<file path="src/rtl/mix_col_seq.sv">
// Sequential AES MixColumns: one 32-bit column per cycle, valid/ready on both sides.
// Optional inverse MixColumns (inv_mode port) is built when MIX_COL_INV_EN is defined.
module mix_col_seq (
  input  logic         clk,
  input  logic         rst,
`ifdef MIX_COL_INV_EN
  input  logic         inv_mode,
`endif
  input  logic         in_valid,
  output logic         in_ready,
  input  logic [127:0] in_data,
  output logic         out_valid,
  input  logic         out_ready,
  output logic [127:0] out_data,
  output logic         busy
);

  typedef enum logic [1:0] {IDLE, CALC, DONE} state_t;

  state_t       r_fsm;
  logic [1:0]   r_col;
  logic [127:0] r_st;
  logic [127:0] r_res;
  logic         r_in_ready;
  logic         r_out_valid;
  logic         r_busy;

  logic [6:0]   w_base;
  logic [31:0]  w_col;
  logic [31:0]  w_new;
  logic [7:0]   w_a   [4];
  logic [7:0]   w_x2  [4];
  logic [7:0]   w_fwd [4];

  function automatic logic [7:0] xt(input logic [7:0] b);
    return {b[6:0], 1'b0} ^ (b[7] ? 8'h1b : 8'h00);
  endfunction

  // Column c occupies bits [127-32c -: 32]; row 0 is the MSB byte.
  assign w_base = {r_col, 5'b0};
  assign w_col  = r_st[7'd127 - w_base -: 32];

  for (genvar i = 0; i < 4; i++) begin : g_row
    assign w_a[i]   = w_col[31-8*i -: 8];
    assign w_x2[i]  = xt(w_a[i]);
    assign w_fwd[i] = w_x2[i] ^ (w_x2[(i+1)%4] ^ w_a[(i+1)%4])
                    ^ w_a[(i+2)%4] ^ w_a[(i+3)%4];
  end

`ifdef MIX_COL_INV_EN
  logic       r_inv;
  logic [7:0] w_x4  [4];
  logic [7:0] w_x8  [4];
  logic [7:0] w_m9  [4];
  logic [7:0] w_mb  [4];
  logic [7:0] w_md  [4];
  logic [7:0] w_me  [4];
  logic [7:0] w_inv [4];

  for (genvar i = 0; i < 4; i++) begin : g_inv
    assign w_x4[i]  = xt(w_x2[i]);
    assign w_x8[i]  = xt(w_x4[i]);
    assign w_m9[i]  = w_x8[i] ^ w_a[i];
    assign w_mb[i]  = w_x8[i] ^ w_x2[i] ^ w_a[i];
    assign w_md[i]  = w_x8[i] ^ w_x4[i] ^ w_a[i];
    assign w_me[i]  = w_x8[i] ^ w_x4[i] ^ w_x2[i];
    assign w_inv[i] = w_me[i] ^ w_mb[(i+1)%4] ^ w_md[(i+2)%4] ^ w_m9[(i+3)%4];
  end

  assign w_new = r_inv ? {w_inv[0], w_inv[1], w_inv[2], w_inv[3]}
                       : {w_fwd[0], w_fwd[1], w_fwd[2], w_fwd[3]};
`else
  assign w_new = {w_fwd[0], w_fwd[1], w_fwd[2], w_fwd[3]};
`endif

  always_ff @(posedge clk) begin
    if (rst) begin
      r_fsm       <= IDLE;
      r_col       <= 2'd0;
      r_st        <= '0;
      r_res       <= '0;
      r_in_ready  <= 1'b1;
      r_out_valid <= 1'b0;
      r_busy      <= 1'b0;
`ifdef MIX_COL_INV_EN
      r_inv       <= 1'b0;
`endif
    end else begin
      case (r_fsm)
        IDLE: if (in_valid) begin
          r_st       <= in_data;
          r_col      <= 2'd0;
          r_fsm      <= CALC;
          r_in_ready <= 1'b0;
          r_busy     <= 1'b1;
`ifdef MIX_COL_INV_EN
          r_inv      <= inv_mode;
`endif
        end
        CALC: begin
          r_res[7'd127 - w_base -: 32] <= w_new;
          r_col <= r_col + 2'd1;
          if (r_col == 2'd3) begin
            r_fsm       <= DONE;
            r_out_valid <= 1'b1;
          end
        end
        DONE: if (out_ready) begin
          r_fsm       <= IDLE;
          r_out_valid <= 1'b0;
          r_in_ready  <= 1'b1;
          r_busy      <= 1'b0;
        end
        default: r_fsm <= IDLE;
      endcase
    end
  end

  assign in_ready  = r_in_ready;
  assign out_valid = r_out_valid;
  assign out_data  = r_res;
  assign busy      = r_busy;

endmodule
</file>
<file path="config.mk">
export PLATFORM = asap7
export DESIGN_NAME = mix_col_seq
export DESIGN_NICKNAME = d
export VERILOG_FILES = /design/src/rtl/mix_col_seq.sv
export SDC_FILE = /design/constraint.sdc
export NUM_CORES = 1
export LEC_CHECK = 0
export ABC_CLOCK_PERIOD_IN_PS = 350
export CAP_MARGIN = 15
export CORE_UTILIZATION = 55
export CORNER = BC
export DETAILED_ROUTE_END_ITERATION = 16
export DONT_BUFFER_PORTS = 1
export PLACE_DENSITY_LB_ADDON = 0.25
export SYNTH_ARGS = -nofsm -noshare
export SYNTH_HDL_FRONTEND = slang
export SYNTH_SLANG_ARGS = --single-unit
</file>
<file path="constraint.sdc">
# times in ps, capacitances in fF
create_clock -name clk -period 350 [get_ports clk]
set_input_delay 35 -clock clk [delete_from_list [all_inputs] [get_ports clk]]
set_output_delay 35 -clock clk [all_outputs]
set_load 10 [all_outputs]
</file>
== Word-level counts from Yosys, hierarchy flattened ==
Index checks and enable logic that the tools add are counted.
Operators by class
  add/sub/neg operators: 3
  equal/unequal tests: 6
  shifts and indexed selects: 3
  muxes and demuxes: 19
  bitwise logic cells: 20
  reduce and logical (&&, ||, !) cells: 9
Operator list (number)
  variable shift 32 x 9 -> 159 bit (first input constant): 1
  variable part select 159 x 8 -> 32 bit: 1
  variable part select 32 x 9 -> 159 bit: 1
  bitwise mux 128 bit: 1
  bitwise XOR 8 bit: 16
  bitwise XOR 8 x 5 -> 8 bit: 4
  two-way mux 5 bit: 4
  negator 7 -> 9 bit: 1
  AND reduction 3 bit: 3
  two-way mux 2 bit: 4
  subtractor 7 bit (first input constant): 1
  inequality test 2 bit (second input constant): 3
  case mux 1 bit (2 select lines): 3
  case mux 2 bit (3 select lines): 1
  nonzero test 2 bit: 3
  two-way mux 1 bit: 5
  == test 2 bit (second input constant): 2
  case mux 2 bit (2 select lines): 1
  AND reduction 2 bit: 2
  adder 2 x 1 -> 2 bit (second input constant): 1
  == test 2 x 1 -> 1 bit (second input constant): 1
  zero test 2 bit: 1
Storage, ports and cells
  bits in registers: 263
  input port bits: 132
  output and inout bits: 131
  logic and storage cells: 67

== Logic depth before layout (Yosys ltp) ==
Gate-level depths: netlist (run 1).
  depth after elaboration: 10
  gate-level depth with buffers: 10
  mapped depth without buffers: 6

== Worst setup path after synthesis (run 1) ==
No wires, ideal clock.
  kind: register -> register
  start point: register r_col[0]
  end point: register r_res[20] (netlist: out_data[20])
  library setup time: 15.2 ps
  data arrival time: 229.5 ps
  data required time: 334.8 ps
  slack: 105.3 ps
  stages on the path, launching flop included: 10
  buffers on the path: 3
  clock period less this slack: 244.7 ps
  cells stage by stage: DFFHQNx1 -> BUFx6f -> INVx5 -> BUFx12f -> BUFx4f -> AOI211x1 -> OA211x2 -> OA211x2 -> AOI211x1 -> OA31x2
On the way
  cells in the longest elaborated chain, start to end: 10
  elaborated cells between the ends (all ways): 30
  classes of those cells: add/sub: 2; shift: 3; mux: 5; bitwise: 20
Ends and longest elaborated chain
  start: declaration: RTL line 21  | logic [1:0] r_col;
  start signal: assignment: RTL line 102  | r_col <= r_col + 2'd1;
  subtractor 7 bit *: RTL line 41, 101
  variable part select 159 x 8 -> 32 bit: RTL line 41  | assign w_col = r_st[7'd127 - w_base -: 32];
  two-way mux 5 bit: RTL line 36  | return {b[6:0], 1'b0} ^ (b[7] ? 8'h1b : 8'h00);
  bitwise XOR 8 x 5 -> 8 bit: RTL line 36
  bitwise XOR 8 bit (2 in series): RTL line 46  | assign w_fwd[i] = w_x2[i] ^ (w_x2[(i+1)%4] ^ w_a[(i+1)%4])
  bitwise XOR 8 bit (2 in series): RTL line 47  | ^ w_a[(i+2)%4] ^ w_a[(i+3)%4];
  variable part select 32 x 9 -> 159 bit: RTL line 101  | r_res[7'd127 - w_base -: 32] <= w_new;
  bitwise mux 128 bit *: RTL line 101
  end signal: indexed assignment: RTL line 101
  end: declaration: RTL line 23  | logic [127:0] r_res;
Mark *: on every way between the ends. The rest lies on a longest branch, timed or not.
A chain may end at the register's enable or synchronous reset.

== Worst setup path after layout (run 1) ==
  start point: register r_col[0]
  end point: register r_res[44] (netlist: out_data[44])
The elaborated chain is that of the path after synthesis.

==> run summary, run 1 <==
Along the worst path, the maximum fanout reaches 80. The routed design could run at a clock period as short as 320 ps. Count of buffering cells on the critical path with inverters included: 1. For this design the total switching power over the nets is 1.14 mW. Overall power consumption after layout is estimated at 3.33 mW. For this run, the leading register cell type out of synthesis is DFFHQNx1. The combined area of all synthesized cells came out at 229 µm². Most used cell along the critical path: AOI211x1.

STA puts the critical path data required time at 416 ps. In the synthesized netlist, the number of instances is 1521. Worst setup margin: 29.7 ps. The fraction of synthesis flops using an asynchronous set or reset pin is 0, and the number of sinks on the clock net is 263. Adding up every negative setup slack in the final design gives 0 ps. After synthesis, the most frequently instantiated cells are 263 x DFFHQNx1, 210 x OA211x2, 152 x AOI21x1, 152 x NAND2x1, 148 x INVx1.

Counting the fill cells in the layout gives 1949. The finished cells cover 273 µm². The tools report the starting utilization of the core area as 0.556. The critical path capture point type is a flop. In this run the mean area of a mapped cell was 0.151 µm². The flip-flop and latch count after synthesis is 263, and the placer's final routability congestion estimate is 0.622. Dividing total power by cell area gives a power density of 12200 nW/µm². The total track usage is 0.138. The cell with the most instances after synthesis was DFFHQNx1. The top-area cell type share of the netlist area is 0.335. Switching portion of total power: 0.342. The net count of the finished layout is 2115.

In this design, the stage delay of the slowest critical-path cell is 50 ps. The cell sitting at the root of the clock tree is a BUFx4. The xor/xnor share of the synthesized area is 0.00140, and the hold violation count in the final report is 0.

Using the TritonRoute via totals, the vias-per-cell ratio works out to 8.02. The number of buffers added on ports was 0. The cell internal power dissipation is 2.19 mW. The proportion of layout cells with a drive suffix above 1 works out to 0.566. For the total cell area at the placement stage, the log shows 227 µm². TritonCTS built the clock tree.

For the number of violations reported at the end of detailed-routing iteration 0, the log shows 516. Before CTS, the worst setup slack after placement is 58.5 ps. The run gives 14979 as the number of global-route vias before repair. The floorplan step set the die width to 22.4 µm. The pin count of the biggest net entering global routing is 134. After detailed routing, the average wire length per cell comes to 2.87 µm. After detailed routing, the M3 layer carries 3.09 mm of wire.

The number of distinct library cells after synthesis is 31. The repair_antennas step left the layout with diodes totalling 0. The tools report the maximum buffer depth of the clock tree as 3. Final core area utilization: 0.662. Path type of the worst min-delay path: input pin to flop.

Data on the critical path arrives at its endpoint at 386 ps. The share of power burned in combinational logic is 0.335, and the clock insertion delay at the later pin of the skew report is 78 ps. The run gives 2.33 mm as the wire length on M2.

In this run the post-CTS setup repair buffer count came out at 0. The tools report the final worst clock skew as 7.31 ps. Walking the worst path, the cells encountered are BUFx6f > AND2x2 > AOI211x1 > AO211x2 > AOI211x1 > AOI211x1 > OA31x2. The part of the power in registers is 0.391, and the worst slew margin relative to its limit is 0.232. The worst vdd rail ir drop was 4880 µV; the number of detailed-route iterations in the first pass was 4. In this run the core area contains 75 standard-cell rows. The clock transition at the registers of the reported paths is 13 ps.

Across the run, the number of max-cap violations was 0. For this run, the top clock speed supported by timing is 3.12 GHz. Summing over every cut layer, the via total after detailed routing is 17281. Post-route clock period utilization: 0.915. Setup repair after global routing left no endpoint under its margin.

The total area inside the core boundary comes to 412 µm². Synthesis produced a netlist with a net count of 1653. The overall overflow remaining after global route was 0.

The area overhead of the layout relative to synthesis is 19.0%, and the synthesized-area fraction occupied by ao, oa, aoi and oai cells is 0.482. For the count of hold-fix buffers inserted at cts, the log shows 328. The largest family of logic cells by synthesized area was compound AO/OA/AOI/OAI gates. The first global-routing pass estimated 8.76 mm of wire. Wires add up to 6.19 mm.

The detailed placer's ending HPWL was 4.40 mm. The total DRC errors in the routed layout is 0, and the number of max-slew violations in the final report is 0. Length of routed M4 wiring: 531 µm. Yosys attributes the largest share of cell area to DFFHQNx1 33%, OA31x2 12%, OA211x2 11%. Summed over all instances, the cell type with the most area after synthesis is DFFHQNx1. The critical path class was flop to flop. The area of the die came out at 502 µm². The run finished with clean final reports. The adder and majority cell fraction of the synthesized area works out to 0. For the pin with the worst max-slew slack, the measured transition is 246 ps. Buffers inserted during clock tree synthesis total 30.

The die is 22.4 µm tall. In this run the static leakage power is 157 nW. The simple-gate share of the synthesized area came out at 0.112. The kind of cell with the highest combined delay on the critical path is compound AO/OA/AOI/OAI gates.

The logs give 0.274 for the power share of the clock group and 0 for the number of routed nets with antenna violations. Number of ports placed on the die boundary: 263. Cell type of the slowest stage on the worst timing path: DFFHQNx2. The number of warning messages in the yosys log is 1. The number of H-tree levels was 1. The worst setup path is launched from a flop.

The sequential element share of the synthesized area is 0.335, and the final setup violation count is 0.
layout by cell type (no fill, tap or decap), drive strengths merged:
cell type,n
AO21,5
OR3,26
AND4,1
OR2,8
OAI22,4
AND3,23
NOR2,6
OAI21,20
OA31,128
XNOR2,1
AOI211,68
NOR3,2
XOR2,1
AOI22,1
AO211,102
OA211,210
OA21,7
OR4,1
AND2,66
NAND2,152
INV,149
BUF,604
NAND3,3
DFFHQN,263
AOI21,152
AO221,2
logic make-up after synthesis:
logic type | Yosys count
AO/OA/AOI/OAI | 699
AND/OR/NAND/NOR | 288
buffers and inverters | 269
flip-flops | 263
XOR/XNOR | 2
metrics by stage:
step	cells	hold WS (ps)
2_1_floorplan	1521	34.6
3_3_place_gp	1582	35.6
3_5_place_dp	1582	35.4
4_1_cts	1964	-14.5
6_report	2155	5.01
5_1_grt	2155	0.251
power by group through the flow:
stage / combinational, mW / sequential [mW] / clock, mW
finish: 1.12 / 1.30 / 0.912
detailed placement: 0.936 / 1.33 / 0
global placement: 0.929 / 1.33 / 0
CTS: 1.05 / 1.30 / 0.907
floorplan: 0.862 / 1.32 / 0
global route: 1.15 / 1.31 / 0.952
final timing paths:
check / startpoint / endpoint / slack [ps] / depth (start not counted)
setup / recovery: r_col[0]$_SDFFE_PP0P_ / out_data[44]$_SDFFE_PP0P_ / 30 / 7
setup reg to reg: r_col[0]$_SDFFE_PP0P_ / out_data[44]$_SDFFE_PP0P_ / 30 / 7
hold reg to reg: out_valid$_SDFFE_PP0P_ / out_valid$_SDFFE_PP0P_ / 37 / 1
hold / removal: in_data[15] / r_st[15]$_SDFFE_PP0P_ / 5 / 4
flip-flops by register name, indices dropped and copies added (netlist names):
signal     flops
r_fsm          2
r_col          2
r_st         128
busy           1
out_valid      1
out_data     128
in_ready       1
final cells by class:
class	instances	area [µm²]	share of cell area
multi-input combinational	989	136	0.500
sequential	263	76.7	0.281
timing repair buffer	550	41.3	0.152
clock buffer	54	7.36	0.0270
inverter	149	6.60	0.0242
tap	150	4.37	0.0160
worst register-to-register path: cells and delay by family (launching register included):
kind                   cells  stage delay, ps
AO/OA/AOI/OAI              5             156
flip-flops                 1              50
buffers and inverters      1              27
AND/OR/NAND/NOR            1              77
routing by layer:
layer,up-vias,part of all wire,global-route usage
M7,-,0.00016,0
M6,2,0,0
M5,2,0.038,0.0333
M4,217,0.086,0.0330
M3,1121,0.50,0.284
M2,9427,0.38,0.319
M1,6512,-,-
Note: power is estimated with default switching activity, not from simulation.
==> run 2: changes to the inputs <==
--- a/config.mk
+++ b/config.mk
@@ -11,7 +11,9 @@
 export CORNER = BC
 export DETAILED_ROUTE_END_ITERATION = 16
 export DONT_BUFFER_PORTS = 1
+export MAX_ROUTING_LAYER = M5
 export PLACE_DENSITY_LB_ADDON = 0.25
+export SLEW_MARGIN = 10
 export SYNTH_ARGS = -nofsm -noshare
 export SYNTH_HDL_FRONTEND = slang
 export SYNTH_SLANG_ARGS = --single-unit
==> run summary, run 2 (synthesized netlist as in run 1, its figures left out) <==
The area overhead of the layout relative to synthesis is 19.3% (was 19.0%), and the starting utilization of the core area is 0.556 (unchanged). The die boundary width is 22.4 µm (unchanged). The run gives -0.305 (was 0.232) as the worst slew margin relative to its limit. The total track usage was 0.175 (was 0.138); the number of detailed-route iterations in the first pass was 4 (unchanged).

The terminating pin of the worst hold path was r_col[1]$_SDFFE_PP0P_ (was r_st[15]$_SDFFE_PP0P_). For the placer's final routability congestion estimate, the log shows 0.751 (was 0.622). The logs give 18 ps (was 30 ps) for the setup slack of the most critical reg-to-reg path and 0 (unchanged) for the final setup violation count. The number of H-tree levels was 1 (unchanged). The post-route clock period utilization works out to 0.950 (was 0.915).

The startpoint of the tightest hold check path is rst (was in_data[15]). The logs give 1965 (was 1949) for the number of inserted filler cells in the final layout and 17261 (was 17281) for the total vias in the final route. TritonCTS built the clock tree. Clock root buffer: BUFx4 (unchanged).

The clock transition at the registers of the reported paths works out to 13 ps (about the same). The clock insertion delay at the later pin of the skew report was 78 ps (about the same). Critical path capture point type: a flop (unchanged). The total of max-cap violations is 0 (unchanged).

The critical path class is flop to flop (unchanged). The number of logic stages on the critical path including buffering works out to 6 (was 7). Critical path cell sequence: BUFx6f > AOI211x1 > AO211x2 > AOI211x1 > AOI211x1 > OA31x2 (was BUFx6f > AND2x2 > AOI211x1 > AO211x2 > AOI211x1 > AOI211x1 > OA31x2). The count of buffering cells on the critical path with inverters included was 1 (unchanged). Final antenna diode count: 0 (unchanged).

The average detailed-routed wire length per instance is 2.83 µm (was 2.87 µm). The most common cell after layout, fill and taps aside is BUFx2 (unchanged). The hold violation count in the final report is 0 (unchanged), and the first-pass GRT wire length is 8.61 mm (was 8.76 mm). The critical path launch point type is a flop (unchanged).

Most used cell along the critical path: AOI211x1 (unchanged). Endpoint of the lowest-slack register-to-register path: out_data[4]$_SDFFE_PP0P_ (was out_data[44]$_SDFFE_PP0P_). The M4 usage came out at 0.0340 (was 0.0330).

The count of hold-fix buffers inserted at cts came out at 329 (was 328). The height of the chip is 22.4 µm (unchanged), and the total clock buffers created by CTS is 30 (unchanged). Final-layout setup total negative slack: 0 ps (unchanged). The total cell area at the placement stage is 228 µm² (was 227 µm²), and the multi-input combinational cell area is 136 µm² (unchanged). The number of routed nets with antenna violations is 0 (unchanged), and the total DRC errors in the routed layout is 0 (unchanged). The number of sinks on the clock net is 263 (unchanged), and the number of global-route vias before repair is 14911 (was 14979).

The worst endpoint required time was 415 ps (was 416 ps). The depth of the worst register-to-register path is 6 (was 7), and the worst vdd rail ir drop is 4030 µV (was 4880 µV). Final layout net count: 2113 (was 2115). The area of the die was 502 µm² (unchanged); the instance count along the most critical hold path was 2 (was 4). The achievable clock frequency is 3.01 GHz (was 3.12 GHz). Kind of cell with the highest combined delay on the critical path: compound AO/OA/AOI/OAI gates (unchanged).

The clock period minus worst slack works out to 332 ps (was 320 ps). The transition time at the pin with the least slew margin is 418 ps (was 246 ps). The run gives 273 µm² (about the same) as the post-route standard cell area excluding fillers. The number of ports placed on the die boundary was 263 (unchanged). The vias per cell is 8.02 (about the same), and the delay of the slowest critical-path stage is 67 ps (was 50 ps).

Proportion of layout cells with a drive suffix above 1: 0.565 (was 0.566). The power density over the cells came out at 12300 nW/µm² (was 12200 nW/µm²). The number of max-slew violations in the final report was 76 (was 0); the largest driver fanout on the critical path was 64 (was 80). The leakage power of the design is 158 nW (was 157 nW). The global routing M2 resource utilization came out at 0.320 (was 0.319). Most used cells in the layout excluding fill and tap cells: 528 x BUFx2, 261 x DFFHQNx1, 210 x OA211x2, 152 x NAND2x1, 152 x AOI21x1 (was 530 x BUFx2, 261 x DFFHQNx1, 210 x OA211x2, 152 x NAND2x1, 152 x AOI21x1). The most heavily used metal layer in global routing was M2 (unchanged). The final reports fail on max-slew violations. The number of violations reported at the end of detailed-routing iteration 0 is 478 (was 516). The global routing M3 resource utilization is 0.275 (was 0.284).

The beginning of the worst register-to-register path is r_col[1]$_SDFFE_PP0P_ (was r_col[0]$_SDFFE_PP0P_). The run finished, with violations left. The run gives 3 (unchanged) as the maximum buffer depth of the clock tree. The run gives 0.663 (was 0.662) as the final core area utilization. The logs give 75 (unchanged) for the cell row count and 6.09 mm (was 6.19 mm) for the final routed wirelength across all metal layers. The number of buffers added on ports came out at 0 (unchanged). The cell type of the slowest stage on the worst timing path was AOI211x1 (was DFFHQNx2). The data arrival time of the worst path was 397 ps (was 386 ps); the overall overflow remaining after global route was 0 (unchanged).

The path type of the worst min-delay path was input pin to flop (unchanged). Setup repair after global routing left no endpoint under its margin. The tools report the number of setup buffers added after CTS as 0 (unchanged). The pin count of the biggest net entering global routing came out at 134 (unchanged). The tools report the area of the core as 412 µm² (unchanged).

The detailed placer's ending HPWL was 4.43 mm (was 4.40 mm). The final worst clock skew was 7.99 ps (was 7.31 ps). The run gives 76.7 µm² (unchanged) as the sequential standard cell area.
[run 2: cell count changes in the layout (fill, tap and decap cells not counted), sizes merged]
cell and delta:
BUF -3
[run 2: per-stage QoR]
step	setup slack (ps)	hold slack [ps]	total power, mW	instances
after floorplan	105	34.6	2.18	1521
after global placement	62.6	35.7	2.27	1585
after detailed placement	59.1	35.7	2.27	1585
after CTS	58.6	-13.8	3.30	1967
after global routing	31.6	-0.386	3.44	2152
final	17.6	4.11	3.37	2152
[run 2: final cells by class]
cell class | count | area share
Inverter | 149 | 0.0242
Clock buffer | 53 | 0.0281
Timing Repair Buffer | 548 | 0.152
Sequential cell | 263 | 0.281
Tap cell | 150 | 0.0160
Multi-Input combinational cell | 989 | 0.499
[run 2: worst max path at each step]
| stage | to | start | slack [ps] |
|---|---|---|---|
| after CTS | out_data[32]$_SDFFE_PP0P_ | r_col[0]$_SDFFE_PP0P_ | 59 |
| after global placement | out_data[64]$_SDFFE_PP0P_ | r_col[0]$_SDFFE_PP0P_ | 63 |
| final | out_data[4]$_SDFFE_PP0P_ | r_col[1]$_SDFFE_PP0P_ | 18 |
| after global routing | out_data[4]$_SDFFE_PP0P_ | r_col[1]$_SDFFE_PP0P_ | 32 |
| after floorplan | out_data[20]$_SDFFE_PP0P_ | r_col[0]$_SDFFE_PP0P_ | 105 |
| after detailed placement | out_data[68]$_SDFFE_PP0P_ | r_col[1]$_SDFFE_PP0P_ | 59 |
[run 2: metal layers]
layer	routed length, µm	part of all wire	vias up
M6	0	0	0
M7	0	0	-
M1	-	-	6507
M4	513	0.084	203
M5	191	0.031	0
M2	2340	0.38	9552
M3	3040	0.50	999
[run 2: power breakdown]
part	switching (mW)	internal, mW	leakage, nW	total (mW)
Sequential	0.0719	1.23	42.8	1.30
Combinational	0.653	0.466	109	1.12
Clock	0.404	0.540	6.40	0.945
Total	1.13	2.24	158	3.37
[run 2: worst reg2reg max path, stage delays in order, from the launching register on]
cell	delay, ps
DFFHQNx2	46
BUFx6f	23
AOI211x1	123
AO211x2	38
AOI211x1	25
AOI211x1	35
OA31x2	31
==> run 3: changes to the inputs <==
--- a/config.mk
+++ b/config.mk
@@ -7,7 +7,7 @@
 export LEC_CHECK = 0
 export ABC_CLOCK_PERIOD_IN_PS = 350
 export CAP_MARGIN = 15
-export CORE_UTILIZATION = 55
+export CORE_UTILIZATION = 50
 export CORNER = BC
 export DETAILED_ROUTE_END_ITERATION = 16
 export DONT_BUFFER_PORTS = 1
==> run summary, run 3 (synthesized netlist as in run 1, its figures left out) <==
The number of ports placed on the die boundary was 263 (unchanged); the wire length on M2 was 2.45 mm (was 2.34 mm). Critical path class: flop to flop (unchanged). The worst vdd rail ir drop came out at 6650 µV (was 4030 µV). The tools report the number of sinks on the clock net as 263 (unchanged).

The cell row count is 79 (was 75). For the first-pass GRT wire length, the log shows 8.76 mm (was 8.61 mm). The routed wire length on M3 is 2.87 mm (was 3.04 mm).

The logs give 3.10 GHz (was 3.01 GHz) for the achievable clock frequency and 0 (unchanged) for the final antenna diode count. The setup slack of the most critical reg-to-reg path is 27 ps (was 18 ps). The clock transition at the registers of the reported paths is 15 ps (was 13 ps), and the data arrival time of the worst path is 379 ps (was 397 ps). The logs give 410 (was 478) for the number of violations reported at the end of detailed-routing iteration 0 and 1 (unchanged) for the number of H-tree levels. The final routed wirelength across all metal layers is 5.97 mm (was 6.09 mm), and the total DRC errors in the routed layout is 0 (unchanged).

Number of detailed-route iterations in the first pass: 4 (unchanged). The flow ran to the end, and the final reports show no timing, DRC or antenna violations. Path type of the worst min-delay path: input pin to flop (unchanged). The tools report the area of the die as 548 µm² (was 502 µm²).

The leakage power of the design is 149 nW (was 158 nW), and the post-route clock period utilization is 0.922 (was 0.950). The critical path capture point type was a flop (unchanged). The total clock buffers created by CTS came out at 15 (was 30).

The maximum buffer depth of the clock tree is 3 (unchanged). The total vias in the final route is 16335 (was 17261), and the number of buffers added on ports is 0 (unchanged). For the clock insertion delay at the later pin of the skew report, the log shows 67 ps (was 78 ps). The tools report the placer's final routability congestion estimate as 0.710 (was 0.751). The overall overflow remaining after global route came out at 0 (unchanged). TritonCTS built the clock tree. The instance count after placement with tap cells included is 1593 (was 1585), and the total track usage is 0.164 (was 0.175). The tools report the final setup violation count as 0 (unchanged). The startpoint of the tightest hold check path was in_data[73] (was rst). The final cell count without fillers came out at 1943 (was 2152). The most used cell along the critical path was AOI211x1 (unchanged).

The tools report the detailed placer's ending HPWL as 4.54 mm (was 4.43 mm). The area overhead of the layout relative to synthesis is 12.2% (was 19.3%). The logs give 0 ps (unchanged) for the final-layout setup total negative slack and 0 (unchanged) for the total of max-cap violations. The worst endpoint required time came out at 406 ps (was 415 ps). The area of the core came out at 456 µm² (was 412 µm²). The starting utilization of the core area is 0.503 (was 0.556), and the die boundary width is 23.4 µm (was 22.4 µm). For the final worst clock skew, the log shows 8.55 ps (was 7.99 ps). The start point of the critical path is r_col[0]$_SDFFE_PP0P_ (was r_col[1]$_SDFFE_PP0P_). Setup repair after global routing left no endpoint under its margin.

The vias per cell is 8.41 (was 8.02). The pin count of the biggest net entering global routing came out at 117 (was 134). Height of the chip: 23.4 µm (was 22.4 µm).

Critical path launch point type: a flop (unchanged). The cell type of the slowest stage on the worst timing path was DFFHQNx2 (was AOI211x1). The proportion of layout cells with a drive suffix above 1 came out at 0.512 (was 0.565).

The number of routed nets with antenna violations was 0 (unchanged); the hold violation count in the final report was 0 (unchanged). The largest driver fanout on the critical path was 80 (was 64). For the final layout net count, the log shows 1909 (was 2113). Power density over the cells: 12300 nW/µm² (about the same). Clock root buffer: BUFx8 (was BUFx4). The number of inserted filler cells in the final layout was 2249 (was 1965). The tools report the worst slew margin relative to its limit as 0.0694 (was -0.305). The length of routed M4 wiring was 487 µm (was 513 µm). The tools report the beginning of the worst register-to-register path as r_col[0]$_SDFFE_PP0P_ (was r_col[1]$_SDFFE_PP0P_). The clock period minus worst slack works out to 323 ps (was 332 ps). The transition time at the pin with the least slew margin is 298 ps (was 418 ps). Critical path cell sequence: BUFx6f > AND2x2 > AOI211x1 > AO211x2 > AOI211x1 > AOI211x1 > OA31x2 (was BUFx6f > AOI211x1 > AO211x2 > AOI211x1 > AOI211x1 > OA31x2). The number of global-route vias before repair is 14613 (was 14911). The average detailed-routed wire length per instance works out to 3.07 µm (was 2.83 µm). Most used cells in the layout excluding fill and tap cells: 327 x BUFx2, 261 x DFFHQNx1, 210 x OA211x2, 152 x NAND2x1, 152 x AOI21x1 (was 528 x BUFx2, 261 x DFFHQNx1, 210 x OA211x2, 152 x NAND2x1, 152 x AOI21x1).

The run gives 0 (was 76) as the number of max-slew violations in the final report. The most common cell after layout, fill and taps aside is BUFx2 (unchanged). The delay of the slowest critical-path stage came out at 51 ps (was 67 ps).
-- run 3: critical path, delay by kind of cell (launching register included) --
family                 cells  cell delay [ps]
flip-flops                 1               51
AND/OR/NAND/NOR            1               37
AO/OA/AOI/OAI              5              160
buffers and inverters      1               29
-- run 3: path summary, 6_finish.rpt --
check / to / cells after the start
setup reg to reg: out_data[36]$_SDFFE_PP0P_ / 7
hold reg to reg: out_valid$_SDFFE_PP0P_ / 1
setup / recovery: out_data[36]$_SDFFE_PP0P_ / 7
hold / removal: r_st[73]$_SDFFE_PP0P_ / 3
-- run 3: report_power, final --
part | internal, mW | switching [mW]
Sequential | 1.23 | 0.0723
Combinational | 0.426 | 0.638
Clock | 0.395 | 0.403
Total | 2.05 | 1.11
-- run 3: per-layer routing --
layer	global-route usage	share of wire	vias up
M1	-	-	6086
M2	0.305	0.41	9148
M3	0.254	0.48	938
M4	0.0268	0.082	163
M5	0.0234	0.028	0
M6	-	0	0
M7	-	0	-
-- run 3: cell type report --
cell class	instances	area [µm²]	area share
Clock buffer	22	5.06	0.0197
Clock inverter	3	0.248	0.000964
Inverter	149	6.60	0.0257
Multi-Input combinational cell	989	136	0.530
Sequential cell	263	76.7	0.298
Tap cell	158	4.61	0.0179
Timing Repair Buffer	359	27.6	0.107
-- run 3: timing repair --
item,CTS,global route
endpoints found under the setup margin,0,0
setup buffers,0,0
endpoints found under the hold margin,247,1
hold buffers,324,1
-- run 3: stage by stage --
step / worst slack, ps / utilization / instance area, µm² / power, mW / hold slack (ps)
after global routing: 27.3 / 0.564 / 257 / 3.23 / 0.299
after global placement: 50.3 / 0.500 / 228 / 2.27 / 35.7
final: 27.2 / 0.564 / 257 / 3.16 / 3.01
after CTS: 47.5 / 0.564 / 257 / 3.16 / -0.281
after floorplan: 105 / - / 229 / 2.18 / 34.6
after detailed placement: 47.2 / 0.500 / 228 / 2.28 / 36.0
